===== config.mk =====
export PLATFORM = asap7
export DESIGN_NAME = lif_neuron_array_flat
export DESIGN_NICKNAME = d
export VERILOG_FILES = /design/src/rtl/lif_neuron_array_if.sv /design/src/rtl/lif_neuron_array.sv /design/src/flat_wrapper.sv
export SDC_FILE = /design/constraint.sdc
export NUM_CORES = 1
export LEC_CHECK = 0
export BUFFER_PORTS_ARGS = -buffer_cell BUFx2_ASAP7_75t_R
export CORE_ASPECT_RATIO = 2
export CORE_MARGIN = 1
export CORE_UTILIZATION = 30
export CORNER = WC
export CTS_BUF_LIST = BUFx4_ASAP7_75t_R
export DETAILED_ROUTE_END_ITERATION = 12
export SYNTH_ARGS = -nofsm -noshare
export SYNTH_HDL_FRONTEND = slang
export SYNTH_SLANG_ARGS = --single-unit

===== constraint.sdc =====
# times in ps, capacitances in fF
create_clock -name clk -period 5640 [get_ports clk]
set_input_delay 0 -clock clk [delete_from_list [all_inputs] [get_ports clk]]
set_output_delay 0 -clock clk [all_outputs]
set_load 0.5 [all_outputs]

===== src/rtl/lif_neuron_array_if.sv =====
`default_nettype none
// lif_neuron_array_if : sweep control, current/spike streams and config port of lif_neuron_array (rev 1.0)
interface lif_neuron_array_if #(
  parameter int WIDTH       = 16,
  parameter int NUM_NEURONS = 8
);
  localparam int IDX_W = $clog2(NUM_NEURONS);

  logic                     step;
  logic                     busy;
  logic                     sweep_done;
  logic                     cur_valid;
  logic                     cur_ready;
  logic signed [WIDTH-1:0]  cur_data;
  logic [IDX_W-1:0]         cur_idx;
  logic                     spike_valid;
  logic                     spike_ready;
  logic [IDX_W-1:0]         spike_idx;
  logic                     cfg_we;
  logic [2:0]               cfg_addr;
  logic [WIDTH-1:0]         cfg_wdata;

  modport master (
    output step, cur_valid, cur_data, spike_ready, cfg_we, cfg_addr, cfg_wdata,
    input  busy, sweep_done, cur_ready, cur_idx, spike_valid, spike_idx
  );

  modport slave (
    input  step, cur_valid, cur_data, spike_ready, cfg_we, cfg_addr, cfg_wdata,
    output busy, sweep_done, cur_ready, cur_idx, spike_valid, spike_idx
  );
endinterface
`default_nettype wire


===== src/rtl/lif_neuron_array.sv =====
`default_nettype none
// lif_neuron_array : time-multiplexed leaky integrate-and-fire neuron array (rev 1.0)
module lif_neuron_array #(
  parameter int WIDTH       = 16,
  parameter int NUM_NEURONS = 8,
  parameter int REFR_W      = 8
) (
  input  wire logic         clk,
  input  wire logic         rst_n,
  lif_neuron_array_if.slave bus
);
  localparam int                      IDX_W    = $clog2(NUM_NEURONS);
  localparam int                      EXT_W    = WIDTH + 2;
  localparam logic [IDX_W-1:0]        LAST_IDX = IDX_W'(NUM_NEURONS - 1);
  localparam logic signed [WIDTH-1:0] DEF_THR  = WIDTH'(30000);
  localparam logic signed [WIDTH-1:0] DEF_LEAK = WIDTH'(100);
  localparam logic [REFR_W-1:0]       DEF_REFR = REFR_W'(10);
  localparam logic signed [WIDTH-1:0] DEF_VMAX = {1'b0, {(WIDTH-1){1'b1}}};
  localparam logic signed [WIDTH-1:0] DEF_VMIN = {1'b1, {(WIDTH-1){1'b0}}};

  typedef enum logic [1:0] {
    S_IDLE  = 2'd0,
    S_SWEEP = 2'd1,
    S_DONE  = 2'd2
  } state_t;

  state_t                  state_q, state_d;
  logic [IDX_W-1:0]        idx_q, idx_d;

  logic signed [WIDTH-1:0] vmem_q [NUM_NEURONS];
  logic [REFR_W-1:0]       refr_q [NUM_NEURONS];

  logic signed [WIDTH-1:0] thr_q;
  logic signed [WIDTH-1:0] leak_q;
  logic [REFR_W-1:0]       refr_per_q;
  logic signed [WIDTH-1:0] vmax_q;
  logic signed [WIDTH-1:0] vmin_q;
  logic signed [WIDTH-1:0] vreset_q;
  logic                    leak_mode_q;

  logic                    spike_valid_q;
  logic [IDX_W-1:0]        spike_idx_q;

  logic                    cur_ready;
  logic                    cur_hs;
  logic signed [WIDTH-1:0] v_cur;
  logic signed [WIDTH-1:0] leak_amt;
  logic signed [EXT_W-1:0] v_sum;
  logic signed [WIDTH-1:0] v_clamp;
  logic                    in_refr;
  logic                    fire;
  logic                    cfg_ok;
  logic signed [WIDTH-1:0] cfg_sdata;

  function automatic logic signed [EXT_W-1:0] sext(input logic signed [WIDTH-1:0] v);
    return {{2{v[WIDTH-1]}}, v};
  endfunction

  // A pending spike owns the output slot; the sweep waits rather than drop it.
  assign cur_ready = (state_q == S_SWEEP) && (!spike_valid_q || bus.spike_ready);
  assign cur_hs    = bus.cur_valid && cur_ready;

  assign bus.cur_ready   = cur_ready;
  assign bus.cur_idx     = idx_q;
  assign bus.busy        = (state_q != S_IDLE);
  assign bus.sweep_done  = (state_q == S_DONE);
  assign bus.spike_valid = spike_valid_q;
  assign bus.spike_idx   = spike_idx_q;

  always_ff @(posedge clk or negedge rst_n) begin
    if (!rst_n) begin
      state_q <= S_IDLE;
      idx_q   <= '0;
    end else begin
      state_q <= state_d;
      idx_q   <= idx_d;
    end
  end

  always_comb begin
    state_d = state_q;
    idx_d   = idx_q;
    case (state_q)
      S_IDLE: begin
        if (bus.step) begin
          state_d = S_SWEEP;
          idx_d   = '0;
        end
      end
      S_SWEEP: begin
        if (cur_hs) begin
          if (idx_q == LAST_IDX) begin
            state_d = S_DONE;
            idx_d   = '0;
          end else begin
            idx_d = idx_q + 1'b1;
          end
        end
      end
      S_DONE:  state_d = S_IDLE;
      default: state_d = S_IDLE;
    endcase
  end

  // Integration is carried two bits wider so the clamp sees true overflow.
  always_comb begin
    v_cur    = vmem_q[idx_q];
    in_refr  = (refr_q[idx_q] != '0);
    leak_amt = leak_mode_q ? (v_cur >>> leak_q[3:0]) : leak_q;
    v_sum    = sext(v_cur) + sext(bus.cur_data) - sext(leak_amt);
    if (v_sum > sext(vmax_q)) begin
      v_clamp = vmax_q;
    end else if (v_sum < sext(vmin_q)) begin
      v_clamp = vmin_q;
    end else begin
      v_clamp = v_sum[WIDTH-1:0];
    end
    fire = !in_refr && (v_clamp >= thr_q);
  end

  always_ff @(posedge clk or negedge rst_n) begin
    if (!rst_n) begin
      for (int i = 0; i < NUM_NEURONS; i++) begin
        vmem_q[i] <= '0;
        refr_q[i] <= '0;
      end
    end else if (cur_hs) begin
      if (in_refr) begin
        refr_q[idx_q] <= refr_q[idx_q] - 1'b1;
      end else if (fire) begin
        vmem_q[idx_q] <= vreset_q;
        refr_q[idx_q] <= refr_per_q;
      end else begin
        vmem_q[idx_q] <= v_clamp;
      end
    end
  end

  always_ff @(posedge clk or negedge rst_n) begin
    if (!rst_n) begin
      spike_valid_q <= 1'b0;
      spike_idx_q   <= '0;
    end else if (cur_hs && fire) begin
      spike_valid_q <= 1'b1;
      spike_idx_q   <= idx_q;
    end else if (bus.spike_ready) begin
      spike_valid_q <= 1'b0;
    end
  end

  assign cfg_ok    = bus.cfg_we && (state_q == S_IDLE);
  assign cfg_sdata = $signed(bus.cfg_wdata);

  // Bound writes are checked against the other bound so V_max >= V_min always holds.
  always_ff @(posedge clk or negedge rst_n) begin
    if (!rst_n) begin
      thr_q       <= DEF_THR;
      leak_q      <= DEF_LEAK;
      refr_per_q  <= DEF_REFR;
      vmax_q      <= DEF_VMAX;
      vmin_q      <= DEF_VMIN;
      vreset_q    <= '0;
      leak_mode_q <= 1'b0;
    end else if (cfg_ok) begin
      case (bus.cfg_addr)
        3'd0: thr_q      <= cfg_sdata;
        3'd1: leak_q     <= cfg_sdata;
        3'd2: refr_per_q <= bus.cfg_wdata[REFR_W-1:0];
        3'd3: if (cfg_sdata >= vmin_q) vmax_q <= cfg_sdata;
        3'd4: if (vmax_q >= cfg_sdata) vmin_q <= cfg_sdata;
        3'd5: vreset_q    <= cfg_sdata;
        3'd6: leak_mode_q <= bus.cfg_wdata[0];
        default: ;
      endcase
    end
  end
endmodule
`default_nettype wire


===== src/flat_wrapper.sv =====
// flat-port wrapper written by rule: the top's interface ports become plain ports
module lif_neuron_array_flat 
#(
  parameter int WIDTH       = 16,
  parameter int NUM_NEURONS = 8,
  parameter int REFR_W      = 8
)
  (clk, rst_n, bus_step, bus_cur_valid, bus_cur_data, bus_spike_ready, bus_cfg_we, bus_cfg_addr, bus_cfg_wdata, bus_busy, bus_sweep_done, bus_cur_ready, bus_cur_idx, bus_spike_valid, bus_spike_idx);
  lif_neuron_array_if #(.WIDTH(WIDTH), .NUM_NEURONS(NUM_NEURONS)) bus_i ();
  input  wire logic clk;
  input  wire logic rst_n;
  input wire logic [$bits(bus_i.step)-1:0] bus_step;
  input wire logic [$bits(bus_i.cur_valid)-1:0] bus_cur_valid;
  input wire logic [$bits(bus_i.cur_data)-1:0] bus_cur_data;
  input wire logic [$bits(bus_i.spike_ready)-1:0] bus_spike_ready;
  input wire logic [$bits(bus_i.cfg_we)-1:0] bus_cfg_we;
  input wire logic [$bits(bus_i.cfg_addr)-1:0] bus_cfg_addr;
  input wire logic [$bits(bus_i.cfg_wdata)-1:0] bus_cfg_wdata;
  output wire logic [$bits(bus_i.busy)-1:0] bus_busy;
  output wire logic [$bits(bus_i.sweep_done)-1:0] bus_sweep_done;
  output wire logic [$bits(bus_i.cur_ready)-1:0] bus_cur_ready;
  output wire logic [$bits(bus_i.cur_idx)-1:0] bus_cur_idx;
  output wire logic [$bits(bus_i.spike_valid)-1:0] bus_spike_valid;
  output wire logic [$bits(bus_i.spike_idx)-1:0] bus_spike_idx;
  assign bus_i.step = bus_step;
  assign bus_i.cur_valid = bus_cur_valid;
  assign bus_i.cur_data = bus_cur_data;
  assign bus_i.spike_ready = bus_spike_ready;
  assign bus_i.cfg_we = bus_cfg_we;
  assign bus_i.cfg_addr = bus_cfg_addr;
  assign bus_i.cfg_wdata = bus_cfg_wdata;
  assign bus_busy = bus_i.busy;
  assign bus_sweep_done = bus_i.sweep_done;
  assign bus_cur_ready = bus_i.cur_ready;
  assign bus_cur_idx = bus_i.cur_idx;
  assign bus_spike_valid = bus_i.spike_valid;
  assign bus_spike_idx = bus_i.spike_idx;
  lif_neuron_array #(.WIDTH(WIDTH), .NUM_NEURONS(NUM_NEURONS), .REFR_W(REFR_W)) u_core (.clk(clk), .rst_n(rst_n), .bus(bus_i));
endmodule

After elaboration in Yosys (flattened, before gate mapping):

Cells that the tools add are included.

* flip-flop bits (word level): 290
* bits of input ports: 41
* output and inout port bits: 10
* word-level logic and storage cells: 110

* $add $sub $neg: 4
* $lt $le $gt $ge: 7
* equality and inequality tests: 12
* shift-type cells: 1
* muxes and demuxes: 30
* bitwise logic cells: 2
* reduce and logical (&&, ||, !) cells: 27

Operators by type and width (count)
* $bwmux 128: 2
* $bwmux 64: 2
* $mux 128: 1
* $mux 64: 2
* $mux 16: 6
* $bmux 16 s3: 1
* $demux 16 s3: 1
* $ge 16x16->1: 3
* $bmux 8 s3: 1
* $demux 8 s3: 1
* $mux 8: 3
* $gt 18x16->1: 1
* $lt 18x16->1: 1
* $sub 17x16->18: 1
* $add 16x16->17: 1
* $sshr 16x4->16: 1
* $reduce_and 2->1: 7
* $eq 3x3->1 const B: 4
* $reduce_and 3->1: 4
* $mux 3: 3
* $reduce_bool 2->1: 4
* $reduce_bool 8->1: 1
* $sub 8x1->8 const B: 1
* $eq 3x2->1 const B: 2
* other kinds (19): 29

Depth between registers and ports, before layout:

Gate-level depths: netlist (run 1).

* word-level depth: 14
* gate-level depth with buffers: 44
* gate-level depth less buffers: 35

Worst setup path after synthesis (run 1):

No wires, ideal clock.

* path type: register -> register
* from: register u_core.idx_q[1] (netlist: u_core.bus.cur_idx[1])
* to: register u_core.refr_q[39] in the netlist's numbering
* setup time: 37.4 ps
* data arrival time: 2000.7 ps
* data required time: 5602.6 ps
* path slack: 3601.9 ps
* stages on the path, launching flop included: 44
* path buffers: 9
* period minus slack after synthesis: 2038.1 ps
* path through: DFFASRHQNx1 -> BUFx3 -> BUFx2 -> BUFx3 -> NAND2x1 -> BUFx3 -> OAI22x1 -> AO21x1 -> OA21x2 -> BUFx2 -> NAND2x1 -> OA21x2 -> NAND2x1 -> OA21x2 -> OR2x2 -> AO21x1 -> OA211x2 -> AO21x1 -> [8 not listed] -> XOR2x2 -> INVx1 -> OR4x1 -> OR5x1 -> OA31x2 -> OA33x2 -> BUFx6f -> AO21x1 -> OA211x2 -> OR5x1 -> OR5x1 -> AO221x1 -> BUFx6f -> AND3x2 -> BUFx12f -> BUFx12f -> OA21x2 -> AOI21x1

* longest elaborated chain between the ends: 14
* elaborated cells on any way between the ends: 31
* those cells by class: 3 x add/sub; 5 x order compare; 1 x shift; 15 x mux; 1 x bitwise; 6 x reduce/logical

Ends and longest elaborated chain
* start, declared: line lif_neuron_array.sv:28 `logic [IDX_W-1:0] idx_q, idx_d;`
* start signal, assigned: line lif_neuron_array.sv:76 `idx_q <= idx_d;`
* $not 3->4 (not written as such) *
* branches (longest 13 deep; another with $sub 17x16->18)
* end signal, assigned by index: line lif_neuron_array.sv:129 `refr_q[idx_q] <= refr_q[idx_q] - 1'b1;`
* end signal, assigned by index: line lif_neuron_array.sv:132 `refr_q[idx_q] <= refr_per_q;`
* end, declared: line lif_neuron_array.sv:31 `logic [REFR_W-1:0] refr_q [NUM_NEURONS];`

Every way passes the cells marked *. The select of a mux whose other input is x is not followed.
A chain may end at the register's enable or synchronous reset.

Worst setup path after layout (run 1):

* from: register u_core.idx_q[1] (netlist: u_core.bus.cur_idx[1])
* to: register u_core.vmem_q[98] in the netlist's numbering

* longest elaborated chain between the ends: 13
* elaborated cells on any way between the ends: 29
* those cells by class: 2 x add/sub; 5 x order compare; 1 x shift; 14 x mux; 2 x bitwise; 5 x reduce/logical

Ends and longest elaborated chain
* $not 3->4 (not written as such) *
* branches (longest 12 deep; another with $sub 17x16->18)
* end signal, assigned by index: line lif_neuron_array.sv:131 `vmem_q[idx_q] <= vreset_q;`
* end signal, assigned by index: line lif_neuron_array.sv:134 `vmem_q[idx_q] <= v_clamp;`
* end, declared: line lif_neuron_array.sv:30 `logic signed [WIDTH-1:0] vmem_q [NUM_NEURONS];`

Marked as above.

==> results of run 1 <==
==> state kept, by name, summed over array words and instances (netlist names), 2 cells and up <==
| name | count |
|---|---|
| u_core.bus.cur_idx | 3 |
| u_core.vmem_q | 128 |
| u_core.vmax_q | 16 |
| u_core.leak_q | 16 |
| u_core.refr_q | 64 |
| u_core.vmin_q | 16 |
| u_core.bus.spike_idx | 3 |
| u_core.thr_q | 16 |
| u_core.state_q | 2 |
| u_core.refr_per_q | 8 |
| u_core.vreset_q | 16 |
==> critical path: cells and delay by family (launching register included) <==
family | cells | cell delay, ps
AOI/OAI and AO/OA | 16 | 931
and+or+nand+nor | 9 | 751
adders and majority gates | 4 | 303
buffers and inverters | 3 | 255
xor gates and xnor gates | 2 | 118
DFF | 1 | 96
==> layout make-up <==
| class | instances | area [um^2] | share of cell area (%) |
|---|---|---|---|
| Multi-Input combinational cell | 1573 | 164 | 50.7 |
| Timing Repair Buffer | 196 | 14.8 | 4.59 |
| Sequential cell | 290 | 110 | 34.0 |
| Tap cell | 324 | 9.45 | 2.93 |
| Clock inverter | 7 | 0.452 | 0.140 |
| Tie cell | 290 | 12.7 | 3.93 |
| Inverter | 120 | 5.29 | 1.64 |
| Clock buffer | 65 | 6.63 | 2.05 |
==> cells in the final DEF, fill, tap and decap left out, types with 9 or more instances in the layout <==
| master | synthesis | final |
|---|---|---|
| AND2x2 | 110 | 110 |
| AND3x1 | 104 | 104 |
| AND4x1 | 25 | 25 |
| AO21x1 | 332 | 332 |
| AO221x1 | 23 | 23 |
| AO22x1 | 15 | 15 |
| AOI211x1 | 10 | 10 |
| AOI21x1 | 58 | 58 |
| AOI22x1 | 9 | 9 |
| BUFx2 | 137 | 187 |
| BUFx4 | 0 | 65 |
| DFFASRHQNx1 | 290 | 290 |
| FAx1 | 16 | 16 |
| INVx1 | 120 | 117 |
| MAJx2 | 39 | 39 |
| NAND2x1 | 134 | 134 |
| NOR2x1 | 238 | 238 |
| OA211x2 | 51 | 51 |
| OA21x2 | 122 | 122 |
| OA222x2 | 15 | 15 |
| OAI21x1 | 25 | 25 |
| OAI22x1 | 11 | 11 |
| OR2x2 | 37 | 37 |
| OR3x1 | 41 | 41 |
| OR4x1 | 13 | 13 |
| OR5x1 | 11 | 11 |
| TIEHIx1 | 1 | 290 |
| XNOR2x2 | 29 | 29 |
| XOR2x2 | 40 | 40 |
==> metrics by stage <==
stage / cells / setup WS, ps / instance area [um^2] / util [%] / hold slack [ps]
floorplan: 2430 / 3602 / 304 / - / -42.8
global placement: 2676 / 3170 / 307 / 31.9 / 19.5
detailed placement: 2676 / 3161 / 307 / 31.9 / 19.9
CTS: 2863 / 3143 / 323 / 33.6 / 1.04
global route: 2865 / 3041 / 323 / 33.6 / 2.16
finish: 2865 / 3100 / 323 / 33.6 / 13.2
==> routing by layer <==
metal	vias to the layer above	global-route usage [%]	share of wire (%)
M7	-	0	0.012
M6	2	0	0
M5	2	4.64	7.6
M4	231	1.29	6.5
M3	1263	23.1	59
M2	12600	14.8	27
M1	7864	-	-
==> cells by family (layout without fill, tap and decap cells) <==
kind of cell / Yosys count / in the layout / share of synthesized area, %
buffers and inverters: 277 / 388 / 6.05
AND/OR/NAND/NOR: 739 / 739 / 23.0
AO/OA/AOI/OAI: 709 / 709 / 26.4
XOR/XNOR: 70 / 70 / 3.86
flip-flops: 290 / 290 / 37.7
adder cells (fa/ha/maj): 55 / 55 / 2.88
other: 1 / 290 / 0.0150
==> how the worst min path moves through the flow <==
stage	end	slack, ps	cells past startpoint
floorplan	u_core.leak_q[2]	-43	0
global placement	u_core.bus.spike_valid	19	2
detailed placement	u_core.bus.spike_valid	20	2
CTS	u_core.refr_per_q[0]	1	5
global route	u_core.vmax_q[0]	2	8
finish	u_core.thr_q[3]	13	5
==> summary.md, run 1 <==
| Metric | Value |
|---|---|
| Outcome | `complete, no violations` |
| Die H | `46.1 um` |
| Layout area overhead | `10.9%` |
| CTS sink cnt | `290` |
| Reg-to-reg endpoint | `u_core.vmem_q[98]` |
| Die width | `24.0 um` |
| Die ar. | `1110 um^2` |
| Worst rel slew slack | `15.7%` |
| Worst Path Arrival | `2676 ps` |
| Clk root buf | `BUFx4` |
| First-pass GRT wire length | `12.4 mm` |
| WP data required | `5776 ps` |
| I/O Pins | `51` |
| Largest net degree at the start of global routing | `74` |
| Hold Path Class | `in2reg` |
| Crit path max fanout | `70` |
| FF-to-FF path depth | `34` |
| Share of cells above drive strength 1 | `29.6%` |
| Hold_sp | `bus_cfg_wdata[3]` |
| Max stage delay on crit path | `153 ps` |
| DR pass1 iterations | `6` |
| DRT iter0 DRCs | `459` |
| Syn_area_per_cell | `0.136 um^2` |
| Synth area leaders | `DFFASRHQNx1 38%, AO21x1 10%, NOR2x1 7.1%, OA21x2 4.3%, NAND2x1 4.0%` |
| Total CTS buffers | `45` |
| TritonCTS clock tree | `built` |
| Vias in the first global route | `20400` |
| RR Startpoint | `u_core.bus.cur_idx[1]` |
| Sequential share of the synthesized area | `37.7%` |
| Hold buffer count at CTS | `115` |
| Tcrit/Tclk final | `45.0%` |
| Crit end category | `register` |
| Starting Density | `30.3%` |
| H-tree Lvls | `2` |
| Gr ovfl total | `0` |
| Worst Skew | `14.8 ps` |
| Setup bufs post-CTS | `0` |
| Max Clock Freq | `0.394 GHz` |
| Synth top area share | `37.7%` |
| Routability Congestion | `0.630` |
| Minimum clock period after layout | `2540 ps` |
| Reg2reg setup slack | `3100 ps` |
| Drc violations | `0` |
| Cell area after synthesis | `291 um^2` |
| Worst slew pin tran | `270 ps` |
| M4 routed WL | `560 um` |
| Unrepaired setup endpoints after global routing | `no` |
| DP HPWL | `6.49 mm` |
| Routed Antenna Nets | `0` |
| Distinct cells, synth | `47` |
| Hold Violations, Final | `0` |
| Tot GR Track Use | `9.16%` |
| Via count | `22000` |
| Setup crit end | `u_core.vmem_q[98]` |
| Clk slew on worst S/H paths | `29 ps` |
| Core Area | `961 um^2` |
| M3 routed WL | `5.08 mm` |
| CP startpoint kind | `register` |
| Critical path class | `reg2reg` |
| Max_cap viols | `0` |
| TNS Setup | `0 ps` |
| Ys flop type | `DFFASRHQNx1` |
| Synth cell count leaders | `332 x AO21x1, 290 x DFFASRHQNx1, 238 x NOR2x1` |
| Worst setup startpoint | `u_core.bus.cur_idx[1]` |
| Syn Inst Count | `2141` |
| Post-Route WL | `8.58 mm` |
| # fillers | `4504` |
| Synth area leader | `DFFASRHQNx1` |
| Yosys reg bits | `290` |
| Asr flop ratio synth | `100%` |
| Synth warn | `1` |
| Site Rows | `162` |
| Routed wire per std cell | `3.00 um` |
| Port Buf Inserts | `50` |
| Slowest-stage cell, CP | `NAND2x1` |
| Clk buf depth | `3` |
| Antenna diodes | `0` |
| Most frequent cell after synthesis | `AO21x1` |
| WL M2 | `2.29 mm` |
| Final #Nets | `2573` |
| Post-DR vias/cell | `7.67` |
| Worst-skew pair later-pin latency | `153 ps` |
| Max-slew violations | `0` |
| Setup Viol. Count Final | `0` |
Power of run 1 is left out: the tool's default activity adds up to more than one toggle a clock period on the data nets, which glitch-free logic cannot reach.
==> run 2: changes to the inputs <==
ABC_AREA = 1   (was not set)
clock period = 2190 ps   (was 5640 ps; I/O delays follow)
==> run 2 against run 1 <==
- maximum frequency increased by 20%
- cell count rose by 14%
- register-to-register slack got worse by 3000 ps
- routed wire length is 5.3% higher
- clock-buffer cell count did not move
- die area rose by 9.0%
- hold slack worse by 3.9 ps
- critical path depth up 11
- critical path type unchanged
==> summary.md, run 2 <==
| Metric | Value |
|---|---|
| WP buf/inv | `8 (+5)` |
| WHS | `9.32 ps (-3.85 ps)` |
| Worst Path Arrival | `2257 ps (-419 ps)` |
| Most frequent cells in the layout | `330 x INVx1, 294 x NOR2x1, 290 x DFFASRHQNx1, 290 x TIEHIx1, 279 x OAI21x1` |
| FF-to-FF path depth | `45 (+32%)` |
| Worst Skew | `11.9 ps (-2.89 ps)` |
| Die H | `48.1 um (+4.5%)` |
| Port Buf Inserts | `50 (unchanged)` |
| WP data required | `2324 ps (-3452 ps)` |
| Antenna diodes | `0 (unchanged)` |
| Die ar. | `1210 um^2 (+9.0%)` |
| Largest net degree at the start of global routing | `79 (+6.8%)` |
| Hold path cells | `5 (unchanged)` |
| Yosys reg bits | `290 (unchanged)` |
| Most common cell after layout, fill and taps aside | `INVx1` |
| Synth cell count leaders | `332 x INVx1, 294 x NOR2x1, 290 x DFFASRHQNx1` |
| I/O Pins | `51 (unchanged)` |
| Layout area overhead | `11.0%` |
| Hold path endpoint | `u_core.thr_q[2]` |
| Gr ovfl total | `0 (unchanged)` |
| Cell area after synthesis | `319 um^2 (+9.7%)` |
| Total CTS buffers | `47 (+4.4%)` |
| Max_cap viols | `0 (unchanged)` |
| Crit path max fanout | `25 (-64%)` |
| Final Cell Area | `355 um^2 (+9.8%)` |
| Max Clock Freq | `0.471 GHz (+20%)` |
| DRT iter0 DRCs | `394 (-14%)` |
| Worst-skew pair later-pin latency | `153 ps (about the same)` |
| Syn Inst Count | `2492 (+16%)` |
| Placed insts | `3092 (+16%)` |
| Final #Nets | `2974 (+16%)` |
| # fillers | `5149 (+14%)` |
| Hold_sp | `bus_cfg_wdata[2]` |
| Sequential share of the synthesized area | `34.4% (-3.3 points)` |
| Worst rel slew slack | `17.8% (+2.1 points)` |
| Drc violations | `0 (unchanged)` |
| Synth area leaders | `DFFASRHQNx1 34%, OAI21x1 10%, AOI21x1 8.5%, NOR2x1 8.1%, NAND2x1 6.1%` |
| Unrepaired setup endpoints after global routing | `no` |
| RR Startpoint | `u_core.bus.cur_idx[0]` |
| Starting Density | `30.2% (-0.050 points)` |
| Reg with most FFs | `u_core.vmem_q` |
| Routed Antenna Nets | `0 (unchanged)` |
| Number of flip-flops in the largest register | `128 (unchanged)` |
| Most frequent cell after synthesis | `INVx1` |
| Setup Viol. Count Final | `0 (unchanged)` |
| Distinct cells, synth | `43 (-8.5%)` |
| GR M3 Demand/Resource | `23.4% (+0.27 points)` |
| Vias in the first global route | `21600 (+6.0%)` |
| Synth warn | `1 (unchanged)` |
| DR pass1 iterations | `5 (-1)` |
| Routability Congestion | `0.616 (-2.1%)` |
| TNS Setup | `0 ps (unchanged)` |
| Ys flop type | `DFFASRHQNx1` |
| Tcrit/Tclk final | `96.9% (+52 points)` |
| Hold Violations, Final | `0 (unchanged)` |
| Most common cell on crit path | `NAND2x1` |
| Synth area leader | `DFFASRHQNx1` |
| H-tree Lvls | `2 (unchanged)` |
| Share of cells above drive strength 1 | `21.0% (-8.6 points)` |
| First-pass GRT wire length | `13.1 mm (+6.0%)` |
| Global-route M4 utilization | `0.948% (-0.35 points)` |
| Post-DP Area | `339 um^2 (+10%)` |
| Max stage delay on crit path | `150 ps (-2 ps)` |
| Clk buf depth | `3 (unchanged)` |
| Minimum clock period after layout | `2123 ps (-417 ps)` |
| DP HPWL | `6.87 mm (+5.8%)` |
| Post-DR vias/cell | `7.12 (-7.3%)` |
| Reg-to-reg endpoint | `u_core.vmem_q[15]` |
| Clk slew on worst S/H paths | `27 ps (-3 ps)` |
| Core Area | `1060 um^2 (+9.8%)` |
| Outcome | `complete, no violations` |
| Via count | `23300 (+6.2%)` |
| Tot GR Track Use | `9.00% (-0.16 points)` |
| Largest regs | `u_core.vmem_q (128), u_core.refr_q (64)` |
| Max-slew violations | `0 (unchanged)` |
| Synth top area share | `34.4% (-3.3 points)` |
| Slowest-stage cell, CP | `DFFASRHQNx1` |
| Hold Path Class | `in2reg` |
| Critical path's top delay family | `simple AND/OR/NAND/NOR gates` |
| CP startpoint kind | `register` |
| CTS sink cnt | `290 (unchanged)` |
| M2 GRT Util | `15.6% (+0.85 points)` |
| TritonCTS clock tree | `built` |
| Post-Route WL | `9.04 mm (+5.3%)` |
| Critical path class | `reg2reg` |
| Worst slew pin tran | `263 ps (-6.72 ps)` |
| Site Rows | `170 (+4.9%)` |
| Clk root buf | `BUFx4` |
| Fin cells | `3280 (+14%)` |
| Crit end category | `register` |
| Die width | `25.1 um (+4.3%)` |
| Routed wire per std cell | `2.75 um (-8.0%)` |
| GR peak layer | `M3` |
| Asr flop ratio synth | `100% (unchanged)` |
| Syn_area_per_cell | `0.128 um^2 (-5.8%)` |
| Reg2reg setup slack | `67 ps (-3033 ps)` |
-- run 2: changes by cell type after synthesis, sizes merged, moves of 47 or more --
cell and delta:
OAI21 +254, INV +216, AOI21 +175, AO21 -148
NAND2 +111, OA21 -81, AND3 -79, AND2 +73
NOR2 +51, NAND3 +47
-- run 2: through the flow --
step                      util, %  worst slack [ps]
after global routing         33.6              3.45
final                        33.6              67.3
after floorplan                 -               393
after detailed placement     32.1              71.4
after CTS                    33.6              60.8
after global placement       32.1              83.2
-- run 2: routing by layer --
metal / vias up / routed length, um
M3: 977 / 5560
M1: 8641 / -
M4: 148 / 460
M7: - / 0
M2: 13600 / 2650
M6: 0 / 0
M5: 0 / 365
-- run 2: cells by family after synthesis --
group,Yosys count,share of synthesized area (%)
compound gates,843,29.8
simple gates,826,24.3
buf+inv,471,8.25
flops,290,34.4
xor+xnor,33,1.66
fa+ha+maj,28,1.52
other cells,1,0.0137
-- run 2: repair_timing --
| item | 4_1_cts | 5_1_grt |
|---|---|---|
| hold endpoints to repair | 321 | 4 |
| hold buffers | 113 | 1 |
| setup endpoints to repair | 0 | 17 |
| setup buffers | 0 | 2 |
-- run 2: cell type report --
cell class	instances	area (um^2)	share of cell area [%]
Timing Repair Buffer	222	17.0	4.81
Multi-Input combinational cell	1730	183	51.6
Clock inverter	7	0.423	0.119
Clock buffer	65	6.63	1.87
Tie cell	290	12.7	3.58
Tap cell	340	9.91	2.80
Sequential cell	290	110	31.0
Inverter	336	14.8	4.18
-- run 2: how the worst max path moves through the flow --
stage	end	from	slack [ps]	cells past startpoint
6_report	u_core.vmem_q[15]	u_core.bus.cur_idx[0]	67	45
5_1_grt	u_core.vmem_q[15]	u_core.bus.cur_idx[0]	3	46
4_1_cts	u_core.vmem_q[15]	u_core.bus.cur_idx[0]	61	45
3_5_place_dp	u_core.vmem_q[15]	u_core.bus.cur_idx[0]	71	45
3_3_place_gp	u_core.vmem_q[15]	u_core.bus.cur_idx[0]	83	45
2_1_floorplan	u_core.refr_q[0]	u_core.bus.cur_idx[0]	393	45
-- run 2: worst register-to-register path, delay by kind of cell, from the launching register on --
family / cells / stage delay (ps)
XOR/XNOR: 1 / 60
flip-flops: 1 / 150
AO/OA/AOI/OAI: 16 / 571
adder cells (fa/ha/maj): 3 / 267
buffers and inverters: 8 / 422
AND/OR/NAND/NOR: 17 / 637
Power of run 2 is left out for the same reason.
